[config.mk]
export PLATFORM = asap7
export DESIGN_NAME = pwm_bank_flat
export DESIGN_NICKNAME = d
export VERILOG_FILES = /design/src/rtl/pwm_bank_if.sv /design/src/rtl/pwm_bank.sv /design/src/flat_wrapper.sv
export SDC_FILE = /design/constraint.sdc
export NUM_CORES = 1
export LEC_CHECK = 0
export BUFFER_PORTS_ARGS = -buffer_cell BUFx2_ASAP7_75t_R
export CAP_MARGIN = 30
export CORE_MARGIN = 0.5
export CORE_UTILIZATION = 55
export CORNER = WC
export CTS_CLUSTER_DIAMETER = 15
export DETAILED_ROUTE_END_ITERATION = 10
export PLACE_DENSITY = 0.73
export SYNTH_ARGS = -nofsm -noshare
export SYNTH_HDL_FRONTEND = slang
export SYNTH_SLANG_ARGS = --single-unit
[constraint.sdc]
# times in ps, capacitances in fF
create_clock -name clk_i -period 4330 [get_ports clk_i]
set_input_delay 866 -clock clk_i [delete_from_list [all_inputs] [get_ports clk_i]]
set_output_delay 866 -clock clk_i [all_outputs]
set_load 2 [all_outputs]
[src/rtl/pwm_bank_if.sv]
// Channel compare-value write port for pwm_bank: one strobe carries channel, ON/OFF words and commit mode.
interface pwm_bank_if #(
  parameter int CH_W  = 4,
  parameter int CNT_W = 12
);
  logic             wr_en_i;
  logic [CH_W-1:0]  wr_ch_i;
  logic [CNT_W:0]   wr_on_i;
  logic [CNT_W:0]   wr_off_i;
  logic             commit_mode_i;

  modport master (output wr_en_i, wr_ch_i, wr_on_i, wr_off_i, commit_mode_i);
  modport slave  (input  wr_en_i, wr_ch_i, wr_on_i, wr_off_i, commit_mode_i);
endinterface

[src/rtl/pwm_bank.sv]
// Bank of NUM_CH PWM channels sharing one prescaled period counter; per-channel staged/active ON-OFF pairs
// with wrap-synchronous or immediate commit. pwm_o lags counter_o by one clock.
module pwm_bank #(
  parameter int NUM_CH = 16,
  parameter int CNT_W  = 12,
  parameter int PRE_W  = 8
) (
  input  logic              clk_i,
  input  logic              rst_i,
  input  logic              enable_i,
  input  logic [PRE_W-1:0]  prescale_i,
  pwm_bank_if.slave         wr_if,
  input  logic              invert_i,
  input  logic              out_en_i,
  input  logic              idle_level_i,
  output logic [NUM_CH-1:0] pwm_o,
  output logic [CNT_W-1:0]  counter_o,
  output logic              tick_o,
  output logic              pending_o
);
  localparam logic [CNT_W:0] RST_OFF = {1'b1, {CNT_W{1'b0}}};

  logic [PRE_W-1:0]  pre_q, pre_d;
  logic [CNT_W-1:0]  cnt_q, cnt_d;
  logic              tick_q, pending_q, pending_d;
  logic              step, wrap;
  logic [NUM_CH-1:0] pwm_q, pwm_d;
  logic [NUM_CH-1:0] pend_q, pend_d;
  logic [NUM_CH-1:0] lvl;
  logic [CNT_W:0]    stg_on_q  [NUM_CH];
  logic [CNT_W:0]    stg_off_q [NUM_CH];
  logic [CNT_W:0]    act_on_q  [NUM_CH];
  logic [CNT_W:0]    act_off_q [NUM_CH];
  logic [CNT_W:0]    stg_on_d  [NUM_CH];
  logic [CNT_W:0]    stg_off_d [NUM_CH];
  logic [CNT_W:0]    act_on_d  [NUM_CH];
  logic [CNT_W:0]    act_off_d [NUM_CH];
  logic              wr_hit;
  int                wr_idx;

  always_comb begin
    pre_d = pre_q;
    step  = 1'b0;
    if (!enable_i) begin
      pre_d = '0;
    end else if (pre_q == prescale_i) begin
      pre_d = '0;
      step  = 1'b1;
    end else begin
      pre_d = pre_q + 1'b1;
    end
    cnt_d = step ? cnt_q + 1'b1 : cnt_q;
    wrap  = step && (cnt_q == {CNT_W{1'b1}});
  end

  assign wr_idx = int'(wr_if.wr_ch_i);
  assign wr_hit = wr_if.wr_en_i && (wr_idx < NUM_CH);

  // Commit runs before the write so a mode-0 write on the wrap edge stays pending for a full period.
  always_comb begin
    for (int i = 0; i < NUM_CH; i++) begin
      stg_on_d[i]  = stg_on_q[i];
      stg_off_d[i] = stg_off_q[i];
      act_on_d[i]  = act_on_q[i];
      act_off_d[i] = act_off_q[i];
      pend_d[i]    = pend_q[i];
      if (wrap && pend_q[i]) begin
        act_on_d[i]  = stg_on_q[i];
        act_off_d[i] = stg_off_q[i];
        pend_d[i]    = 1'b0;
      end
      if (wr_hit && (wr_idx == i)) begin
        stg_on_d[i]  = wr_if.wr_on_i;
        stg_off_d[i] = wr_if.wr_off_i;
        if (wr_if.commit_mode_i) begin
          act_on_d[i]  = wr_if.wr_on_i;
          act_off_d[i] = wr_if.wr_off_i;
          pend_d[i]    = 1'b0;
        end else begin
          pend_d[i]    = 1'b1;
        end
      end
    end
    pending_d = |pend_d;
  end

  always_comb begin
    for (int i = 0; i < NUM_CH; i++) begin
      lvl[i] = 1'b0;
      if (act_off_q[i][CNT_W]) begin
        lvl[i] = 1'b0;
      end else if (act_on_q[i][CNT_W]) begin
        lvl[i] = 1'b1;
      end else if (act_on_q[i][CNT_W-1:0] < act_off_q[i][CNT_W-1:0]) begin
        lvl[i] = (cnt_q >= act_on_q[i][CNT_W-1:0]) && (cnt_q < act_off_q[i][CNT_W-1:0]);
      end else if (act_on_q[i][CNT_W-1:0] > act_off_q[i][CNT_W-1:0]) begin
        lvl[i] = (cnt_q >= act_on_q[i][CNT_W-1:0]) || (cnt_q < act_off_q[i][CNT_W-1:0]);
      end
      pwm_d[i] = out_en_i ? (lvl[i] ^ invert_i) : idle_level_i;
    end
  end

  always_ff @(posedge clk_i or posedge rst_i) begin
    if (rst_i) begin
      pre_q     <= '0;
      cnt_q     <= '0;
      tick_q    <= 1'b0;
      pending_q <= 1'b0;
      pwm_q     <= '0;
      pend_q    <= '0;
      for (int i = 0; i < NUM_CH; i++) begin
        stg_on_q[i]  <= '0;
        stg_off_q[i] <= RST_OFF;
        act_on_q[i]  <= '0;
        act_off_q[i] <= RST_OFF;
      end
    end else begin
      pre_q     <= pre_d;
      cnt_q     <= cnt_d;
      tick_q    <= wrap;
      pending_q <= pending_d;
      pwm_q     <= pwm_d;
      pend_q    <= pend_d;
      for (int i = 0; i < NUM_CH; i++) begin
        stg_on_q[i]  <= stg_on_d[i];
        stg_off_q[i] <= stg_off_d[i];
        act_on_q[i]  <= act_on_d[i];
        act_off_q[i] <= act_off_d[i];
      end
    end
  end

  assign pwm_o     = pwm_q;
  assign counter_o = cnt_q;
  assign tick_o    = tick_q;
  assign pending_o = pending_q;
endmodule

[src/flat_wrapper.sv]
// flat-port wrapper written by rule: the top's interface ports become plain ports
module pwm_bank_flat 
#(
  parameter int NUM_CH = 16,
  parameter int CNT_W  = 12,
  parameter int PRE_W  = 8
)
  (clk_i, rst_i, enable_i, prescale_i, invert_i, out_en_i, idle_level_i, pwm_o, counter_o, tick_o, pending_o, wr_if_wr_en_i, wr_if_wr_ch_i, wr_if_wr_on_i, wr_if_wr_off_i, wr_if_commit_mode_i);
  pwm_bank_if #(.CH_W(2), .CNT_W(CNT_W)) wr_if_i ();
  input  logic clk_i;
  input  logic rst_i;
  input  logic enable_i;
  input  logic [PRE_W-1:0] prescale_i;
  input  logic invert_i;
  input  logic out_en_i;
  input  logic idle_level_i;
  output logic [NUM_CH-1:0] pwm_o;
  output logic [CNT_W-1:0] counter_o;
  output logic tick_o;
  output logic pending_o;
  input wire logic [$bits(wr_if_i.wr_en_i)-1:0] wr_if_wr_en_i;
  input wire logic [$bits(wr_if_i.wr_ch_i)-1:0] wr_if_wr_ch_i;
  input wire logic [$bits(wr_if_i.wr_on_i)-1:0] wr_if_wr_on_i;
  input wire logic [$bits(wr_if_i.wr_off_i)-1:0] wr_if_wr_off_i;
  input wire logic [$bits(wr_if_i.commit_mode_i)-1:0] wr_if_commit_mode_i;
  assign wr_if_i.wr_en_i = wr_if_wr_en_i;
  assign wr_if_i.wr_ch_i = wr_if_wr_ch_i;
  assign wr_if_i.wr_on_i = wr_if_wr_on_i;
  assign wr_if_i.wr_off_i = wr_if_wr_off_i;
  assign wr_if_i.commit_mode_i = wr_if_commit_mode_i;
  pwm_bank #(.NUM_CH(NUM_CH), .CNT_W(CNT_W), .PRE_W(PRE_W)) u_core (.clk_i(clk_i), .rst_i(rst_i), .enable_i(enable_i), .prescale_i(prescale_i), .wr_if(wr_if_i), .invert_i(invert_i), .out_en_i(out_en_i), .idle_level_i(idle_level_i), .pwm_o(pwm_o), .counter_o(counter_o), .tick_o(tick_o), .pending_o(pending_o));
endmodule
==> results of run 1 <==
-- worst register-to-register path: stages, from the launching register on --
cell and delay (ps):
DFFASRHQNx1 124, XNOR2x1 48, OR4x1 72, OR5x1 103
OR5x1 136, OR3x1 132, BUFx2 135, NAND2x1 61
OA211x2 48, AO21x1 26
-- area by class of cell --
class,instances,area [µm²]
inverter,205,9.05
clock inverter,2,0.190
timing repair buffer,97,7.23
multi-input combinational,994,109
sequential,251,95.1
fill,2128,157
clock buffer,53,8.00
tap,148,4.32
tie,251,11.0
-- state kept, by name (all words and copies together), names as in the netlist --
register / count
u_core.act_on_q: 52
u_core.pending_o: 1
u_core.stg_off_q: 52
u_core.counter_o: 12
u_core.act_off_q: 52
u_core.tick_o: 1
u_core.pwm_o: 5
u_core.pre_q: 8
u_core.stg_on_q: 52
u_core.pend_q: 16
-- cells in the final DEF (no fill, tap or decap), types with 9 or more instances in the layout --
cell	instances
TIEHIx1	251
AND2x2	26
OAI22x1	9
MAJx2	10
BUFx2	100
NOR3x1	9
OR3x1	55
OR4x1	11
AOI22x1	25
XNOR2x2	46
AO21x1	84
AO22x1	32
DFFASRHQNx1	251
OA211x2	130
AND4x1	10
AO221x1	17
XOR2x2	30
NAND2x1	147
OAI21x1	9
INVx1	201
AND3x1	13
NOR2x1	27
OA21x2	118
AO21x2	37
OR2x2	89
BUFx8	34
-- Yosys cell counts, types with 4 or more instances --
cell type / n / area (µm²)
DFFASRHQNx1: 251 / 95.1
INVx1: 204 / 8.92
NAND2x1: 147 / 12.9
OA211x2: 130 / 15.2
OA21x2: 118 / 12.0
BUFx2: 97 / 7.07
OR2x2: 89 / 7.79
AO21x1: 84 / 7.35
OR3x1: 55 / 4.81
XNOR2x2: 46 / 7.38
AO21x2: 37 / 3.78
AO22x1: 32 / 4.20
XOR2x2: 30 / 4.81
NOR2x1: 27 / 2.36
AND2x2: 26 / 2.27
AOI22x1: 25 / 3.65
AO221x1: 17 / 2.48
AND3x1: 13 / 1.14
OR4x1: 11 / 1.12
AND4x1: 10 / 1.02
BUFx6f: 10 / 1.46
MAJx2: 10 / 1.31
NOR3x1: 9 / 1.44
OAI21x1: 9 / 1.05
OAI22x1: 9 / 1.31
AND5x1: 7 / 0.816
XNOR2x1: 7 / 1.22
BUFx4f: 6 / 0.700
OA222x2: 6 / 1.05
OR5x1: 6 / 0.700
AO211x2: 5 / 1.17
AO222x2: 5 / 0.875
OA22x2: 5 / 0.729
AO32x1: 4 / 0.467
AOI211x1: 4 / 0.700
-- cell families (layout without fill, tap and decap cells) --
logic type | Yosys count | in the layout | share of synthesized area [%]
other | 1 | 251 | 0.0196
AND/OR/NAND/NOR | 402 | 402 | 16.4
buffers and inverters | 321 | 357 | 8.29
flip-flops | 251 | 251 | 42.7
XOR/XNOR | 83 | 83 | 6.02
AO/OA/AOI/OAI | 499 | 499 | 25.9
adder cells (fa/ha/maj) | 10 | 10 | 0.589
-- power breakdown --
part           internal [W]  switching, W
registers         0.0000580     0.0000104
clock network     0.0000272     0.0000194
logic             0.0000325     0.0000225
-- metrics by stage --
stage / instances / hold WS [ps] / util [%]
4_1_cts: 2001 / 86.8 / 60.8
5_1_grt: 2001 / 87.0 / 60.8
6_report: 2001 / 86.8 / 60.8
3_5_place_dp: 1946 / 85.8 / 58.8
3_3_place_gp: 1946 / 85.5 / 58.8
2_1_floorplan: 1817 / 81.5 / -
-- worst paths after layout --
kind | slack, ps | to | start | cells past startpoint
max in group asynchronous | 3276 | u_core.act_off_q[207] | rst_i | 3
worst min-delay path | 87 | u_core.pend_q[7] | u_core.pend_q[7] | 1
worst max-delay path | 2796 | u_core.act_on_q[182] | prescale_i[7] | 10
min in group asynchronous | 773 | u_core.tick_o | rst_i | 2
worst min register to register | 87 | u_core.pend_q[7] | u_core.pend_q[7] | 1
worst max register to register | 3416 | u_core.act_on_q[182] | u_core.pre_q[0] | 9
-- routing by layer --
layer	GRT usage (%)	part of all wire, %	vias to the layer above
M1	-	-	5627
M2	34.4	36	9167
M3	27.5	49	1196
M4	2.95	12	108
M5	2.52	2.1	0
M6	0	0	0
M7	0	0	-
==> flow_summary.json, run 1 <==
{
  "wl_m4_um": 632,
  "critPathCaptureType": "flop",
  "dp_slack_ps": 2669,
  "path_clk_slew_ps": 20,
  "max_stage_delay_ps": 135,
  "cp_slowest_cell": "OR5x1",
  "max-vdd-ir-drop_mv": 0.233,
  "cts_resized": 0,
  "hp-class": "reg2reg",
  "io_buffers": 73,
  "fin_nets": 1878,
  "clock_latency_ps": 143,
  "synth_area_um2": 223,
  "grt_max_degree": 65,
  "finalClockSkew_ps": 11.8,
  "crit_fanout": 36,
  "coreArea_um2": 401,
  "final_cell_area_um2": 244,
  "critical_path_class": "in2reg",
  "postSynthAreaPerCell_um2": 0.142,
  "wirelength_mm": 5.12,
  "slew_viol_final": 0,
  "synthArstFlopShare_pct": 100,
  "rsz0062_at_grt": "no",
  "row_count": 74,
  "synth_ff_type": "DFFASRHQNx1",
  "clockBufferDepth": 3,
  "synthCells": 1567,
  "outcome": "finished clean",
  "drcViolationCount": 0,
  "hold_viol": 0,
  "antenna_cells": 0,
  "setup_viol": 0,
  "crit_family": "simple AND/OR/NAND/NOR gates",
  "hold_buffers": 0,
  "drt_iter0_drc": 468,
  "seq_area_frac_synth_pct": 42.7,
  "htree_levels": 2,
  "cts_setup_buffers": 0,
  "vias": 16100,
  "tightest_slew_ps": 303,
  "cts_tree": "built",
  "start_util_pct": 55.5,
  "ys_seq_elements": 251,
  "grt-ovfl-total": 0,
  "placed_cell_area_um2": 236,
  "synth_cell_types": 44,
  "grt_use_total_pct": 13.7,
  "hpwlAfterDp_mm": 3.46,
  "grt_pass1_vias": 14000,
  "max_freq_ghz": 0.652,
  "worstPathCellList": "BUFx2 > XNOR2x2 > OR4x1 > OR5x1 > OR5x1 > OR3x1 > BUFx2 > NAND2x1 > OA211x2 > AO21x1",
  "post-route-period-util_pct": 35.4,
  "required_ps": 4436,
  "area_growth_pct": 9.54,
  "crit_buf_inv": 2,
  "leakage_nw": 2200,
  "ios": 74,
  "final_antenna_net_count": 0,
  "ys_warn_count": 1,
  "wl_per_cell_um": 2.56,
  "cap_viol_max_count": 0,
  "timing.slew.headroom_pct": 5.18,
  "numCtsBuffers": 34,
  "die_h_um": 21.1,
  "setup_ws_ps": 2796,
  "power_w": 0.000172,
  "drive_above_1_share_pct": 36.2,
  "fin_crit_ps": 1534,
  "cp-start-kind": "input pin",
  "dieArea_um2": 446,
  "drt_first_pass_iters": 4,
  "clock_sinks": 251,
  "wl_m2_mm": 1.87,
  "finalSetupTns_ps": 0,
  "m3WireLength_mm": 2.52,
  "via_per_inst": 8.04,
  "worstPathArrival_ps": 1640,
  "gp_congestion": 0.605,
  "cts-root-buf": "BUFx4",
  "p_per_area_nw_per_um2": 705,
  "grt_pass1_wl_mm": 7.83,
  "fp.dieW_um": 21.1
}
Note: power is estimated with default switching activity, not from simulation.
==> inputs of run 2 (changes only) <==
- PLACE_DENSITY: 0.73 -> 0.75
- clock period: 4330 -> 1310 ps (I/O delays scaled with it)
==> flow_summary.json, run 2 (synthesis results as in run 1) <==
{
  "hold_viol": 0,
  "fin_nets": 1869,
  "row_count": 74,
  "dieArea_um2": 446,
  "final_antenna_net_count": 0,
  "hpwlAfterDp_mm": 3.60,
  "combPwrFrac_pct": 33.1,
  "grt_max_degree": 86,
  "path_clk_slew_ps": 23,
  "power_frac_seq_pct": 40.9,
  "crit_fanout": 36,
  "fin_crit_ps": 902,
  "antenna_cells": 0,
  "coreArea_um2": 401,
  "max_freq_ghz": 1.11,
  "cts_tree": "built",
  "grt_use_total_pct": 13.8,
  "fp.dieW_um": 21.1,
  "outcome": "finished clean",
  "power.internal_w": 0.000381,
  "die_h_um": 21.1,
  "slew_viol_final": 0,
  "rsz0062_at_grt": "no",
  "swShare_pct": 31.1,
  "max-vdd-ir-drop_mv": 0.805,
  "finalSetupTns_ps": 0,
  "gp_congestion": 0.607,
  "io_buffers": 73,
  "post-route-period-util_pct": 68.9,
  "drcViolationCount": 0,
  "vias": 16000,
  "grt_pass1_wl_mm": 7.90,
  "p_sw_w": 0.000173,
  "via_per_inst": 8.05,
  "ios": 74,
  "drt_iter0_drc": 488,
  "cts_setup_buffers": 0,
  "power_frac_clock_pct": 25.9,
  "setup_viol": 0,
  "wl_m4_um": 704,
  "wirelength_mm": 5.25,
  "tightest_slew_ps": 299,
  "clock_sinks": 251,
  "start_util_pct": 55.5,
  "drive_above_1_share_pct": 35.8,
  "hold_buffers": 0,
  "placed_cell_area_um2": 235,
  "clockBufferDepth": 3,
  "area_growth_pct": 9.02,
  "numCtsBuffers": 31,
  "cp-start-kind": "flop",
  "critical_path_class": "reg2reg",
  "critPathCaptureType": "flop",
  "m3WireLength_mm": 2.61,
  "final_cell_area_um2": 243,
  "required_ps": 1429,
  "grt_pass1_vias": 14000,
  "wl_m2_mm": 1.82,
  "wl_per_cell_um": 2.63,
  "finalClockSkew_ps": 14.8,
  "grt-ovfl-total": 0,
  "cts_resized": 0,
  "hp-class": "reg2reg",
  "p_per_area_nw_per_um2": 2290,
  "cap_viol_max_count": 0,
  "clock_latency_ps": 157,
  "htree_levels": 1,
  "worstPathArrival_ps": 1021,
  "cts-root-buf": "BUFx4",
  "mostFrequentLayoutCells": "DFFASRHQNx1, TIEHIx1, INVx1",
  "leakage_nw": 2170,
  "drt_first_pass_iters": 4,
  "timing.slew.headroom_pct": 6.69
}
-- run 2: cell count changes in the layout (fill, tap and decap cells not counted) --
cell / delta
INVx2: -2
BUFx2: +1
INVx1: +2
INVx4: -1
BUFx3: -2
BUFx8: -2
BUFx5: -1
BUFx10: -2
BUFx4: -2
BUFx6f: +1
-- run 2: worst paths after layout --
check	startpoint	end	slack [ps]	depth (start not counted)
max in group asynchronous	rst_i	u_core.stg_off_q[207]	844	3
min in group asynchronous	rst_i	u_core.tick_o	135	2
hold / removal	u_core.pend_q[15]	u_core.pend_q[15]	85	1
setup reg to reg	u_core.pre_q[0]	u_core.act_on_q[177]	408	9
hold reg to reg	u_core.pend_q[15]	u_core.pend_q[15]	85	1
setup / recovery	u_core.pre_q[0]	u_core.act_on_q[177]	408	9
-- run 2: metrics by stage --
step / hold slack, ps / worst slack (ps) / cells / power (W) / utilization [%]
2_1_floorplan: 81.5 / 276 / 1817 / 0.000387 / -
3_3_place_gp: 85.7 / 287 / 1940 / 0.000408 / 58.7
3_5_place_dp: 85.4 / 273 / 1940 / 0.000411 / 58.7
4_1_cts: 86.4 / 429 / 1993 / 0.000554 / 60.5
5_1_grt: 88.0 / 395 / 1993 / 0.000572 / 60.5
6_report: 85.4 / 408 / 1993 / 0.000556 / 60.5
-- run 2: per-layer routing --
metal	vias to the layer above	GRT usage, %	part of all wire (%)
M4	107	3.18	13
M3	1234	28.3	50
M1	5613	-	-
M2	9086	34.5	35
M7	-	0	0
M6	0	0	0.21
M5	6	1.79	1.9
-- run 2: worst max-delay path: stages (launching register included) --
cell and delay, ps:
DFFASRHQNx1 124, XNOR2x1 46, OR4x1 74, OR5x1 104
OR5x1 137, OR3x1 138, BUFx3 105, NAND2x1 38
OA211x2 45, AO21x1 25
-- run 2: cell type report --
cell class,count,area (µm²)
fillers,2181,158
multi-input cells,994,109
flip-flops and latches,251,95.1
tie cells,251,11.0
inverters,205,9.05
clock buffers,52,7.41
repair buffers,91,6.79
well taps,148,4.32
clock inverters,1,0.0729
-- run 2: power by group through the flow --
stage | Clock, W | Sequential [W] | Combinational [W]
6_report | 0.000144 | 0.000228 | 0.000184
5_1_grt | 0.000151 | 0.000229 | 0.000192
4_1_cts | 0.000145 | 0.000227 | 0.000182
3_5_place_dp | 0 | 0.000230 | 0.000181
3_3_place_gp | 0 | 0.000230 | 0.000179
2_1_floorplan | 0 | 0.000220 | 0.000168
==> inputs of run 3 (changes only) <==
- ABC_AREA: default -> 1
- PLACE_DENSITY: 0.75 -> 0.72
- clock period: 1310 -> 850 ps (I/O delays scaled with it)
==> flow_summary.json, run 3 <==
{
  "power_w": 0.000883,
  "clock_latency_ps": 141,
  "die_h_um": 22.1,
  "ys_seq_elements": 251,
  "rsz0062_at_grt": "no",
  "finalSetupTns_ps": 0,
  "r2r_slack_ps": 136,
  "cts_tree": "built",
  "hpwlAfterDp_mm": 4.15,
  "coreArea_um2": 444,
  "synth_common_cells": "DFFASRHQNx1, NOR2x1, INVx1",
  "synth_area_leader_cell": "DFFASRHQNx1",
  "clockBufferDepth": 3,
  "hold_buffers": 0,
  "critical_path_class": "reg2reg",
  "dp_slack_ps": 158,
  "max-vdd-ir-drop_mv": 1.10,
  "drt_first_pass_iters": 4,
  "hold_viol": 0,
  "wl_per_cell_um": 2.40,
  "setup_viol": 0,
  "wirelength_mm": 5.47,
  "start_util_pct": 55.3,
  "gp_congestion": 0.607,
  "synthArstFlopShare_pct": 100,
  "hp-class": "in2async",
  "ys_warn_count": 1,
  "path_clk_slew_ps": 21,
  "required_ps": 955,
  "leakage_nw": 2550,
  "mostFrequentLayoutCells": "DFFASRHQNx1, TIEHIx1, NOR2x1",
  "postSynthAreaPerCell_um2": 0.134,
  "finalClockSkew_ps": 10.9,
  "final_antenna_net_count": 0,
  "grt_pass1_vias": 14700,
  "area_growth_pct": 9.16,
  "outcome": "finished clean",
  "worstPathCellList": "INVx2 > AND4x1 > AND2x4 > NAND3x2 > NOR2x2 > AND2x2 > NOR2x2 > INVx2 > AO21x1",
  "drive_above_1_share_pct": 21.2,
  "grt_use_total_pct": 13.5,
  "grt-ovfl-total": 0,
  "clock_sinks": 251,
  "r2r_end": "u_core.act_on_q[182]",
  "slew_viol_final": 0,
  "grt_pass1_wl_mm": 8.24,
  "fin_crit_ps": 714,
  "fp.dieW_um": 22.1,
  "numCtsBuffers": 34,
  "synth_cell_types": 37,
  "cts_setup_buffers": 0,
  "synth_ff_type": "DFFASRHQNx1",
  "cp_slowest_cell": "DFFASRHQNx1",
  "synthCells": 1831,
  "timing.slew.headroom_pct": 17.0,
  "cp-start-kind": "flop",
  "p_per_area_nw_per_um2": 3300,
  "tightest_slew_ps": 266,
  "max_stage_delay_ps": 140,
  "crit_start": "u_core.counter_o[1]",
  "critPathCaptureType": "flop",
  "seq_area_frac_synth_pct": 38.8,
  "ios": 74,
  "dp_cells": 2222,
  "drcViolationCount": 0,
  "grt_max_degree": 72,
  "antenna_cells": 0,
  "yosysMostFrequentCell": "DFFASRHQNx1",
  "crit_fanout": 21,
  "drt_iter0_drc": 387,
  "fin_cells": 2280,
  "synth_area_um2": 245,
  "setup_ws_ps": 136,
  "cts-root-buf": "BUFx4",
  "critical_path.endpoint": "u_core.act_on_q[182]",
  "synthDominantCellAreaShare_pct": 38.8,
  "synthTopCellsByArea": "DFFASRHQNx1, NOR2x1, NAND2x1",
  "timing.rr.start": "u_core.counter_o[1]",
  "htree_levels": 2,
  "worstPathArrival_ps": 819,
  "vias": 16900,
  "io_buffers": 73,
  "cts_resized": 0,
  "row_count": 78,
  "dieArea_um2": 489,
  "via_per_inst": 7.42,
  "fin_nets": 2146,
  "cap_viol_max_count": 0,
  "reg2regPathDepth": 9,
  "post-route-period-util_pct": 84.0,
  "max_freq_ghz": 1.40
}
[run 3: cell type report]
class | count | area (µm²)
repair buffers | 110 | 8.30
inverters | 224 | 10.2
flip-flops and latches | 251 | 95.1
clock buffers | 56 | 8.50
tie cells | 251 | 11.0
fillers | 2282 | 176
clock inverters | 2 | 0.146
well taps | 156 | 4.55
multi-input cells | 1230 | 130
[run 3: stage by stage]
stage / hold WS (ps) / area (µm²) / util [%]
3_3_place_gp: 83.7 / 259 / 58.4
2_1_floorplan: 79.2 / 256 / -
5_1_grt: 45.7 / 268 / 60.3
6_report: 53.2 / 268 / 60.3
3_5_place_dp: 83.7 / 259 / 58.4
4_1_cts: 53.9 / 268 / 60.3
[run 3: worst min path at each step]
stage | to | slack, ps
floorplan | u_core.act_off_q[168] | 79
global placement | u_core.act_on_q[194] | 84
detailed placement | u_core.act_on_q[169] | 84
CTS | u_core.stg_on_q[170] | 54
global route | u_core.pend_q[5] | 46
finish | u_core.pend_q[7] | 53
[run 3: cell families (layout without fill, tap and decap cells)]
logic type | count (synthesis) | after routing | synth area share (%)
simple gates | 627 | 627 | 23.2
compound gates | 469 | 469 | 21.2
buf+inv | 349 | 392 | 8.23
flops | 251 | 251 | 38.8
xor+xnor | 113 | 113 | 7.40
fa+ha+maj | 21 | 21 | 1.12
other cells | 1 | 251 | 0.0178
[run 3: critical path, delay by kind of cell, from the launching register on]
family | cells | cell delay (ps)
and+or+nand+nor | 6 | 301
buffers and inverters | 2 | 176
DFF | 1 | 140
AOI/OAI and AO/OA | 1 | 48
[run 3: power breakdown]
group / internal (W) / switching [W]
Sequential: 0.000285 / 0.0000613
Combinational: 0.000137 / 0.000152
Clock: 0.000147 / 0.0000993
Total: 0.000569 / 0.000312
[run 3: layer usage]
metal,vias up,GRT usage (%),wire (µm)
M7,-,0,0
M3,1162,26.5,2630
M2,9497,34.7,2040
M1,6165,-,-
M6,0,0,0
M5,2,2.08,106
M4,92,3.56,683
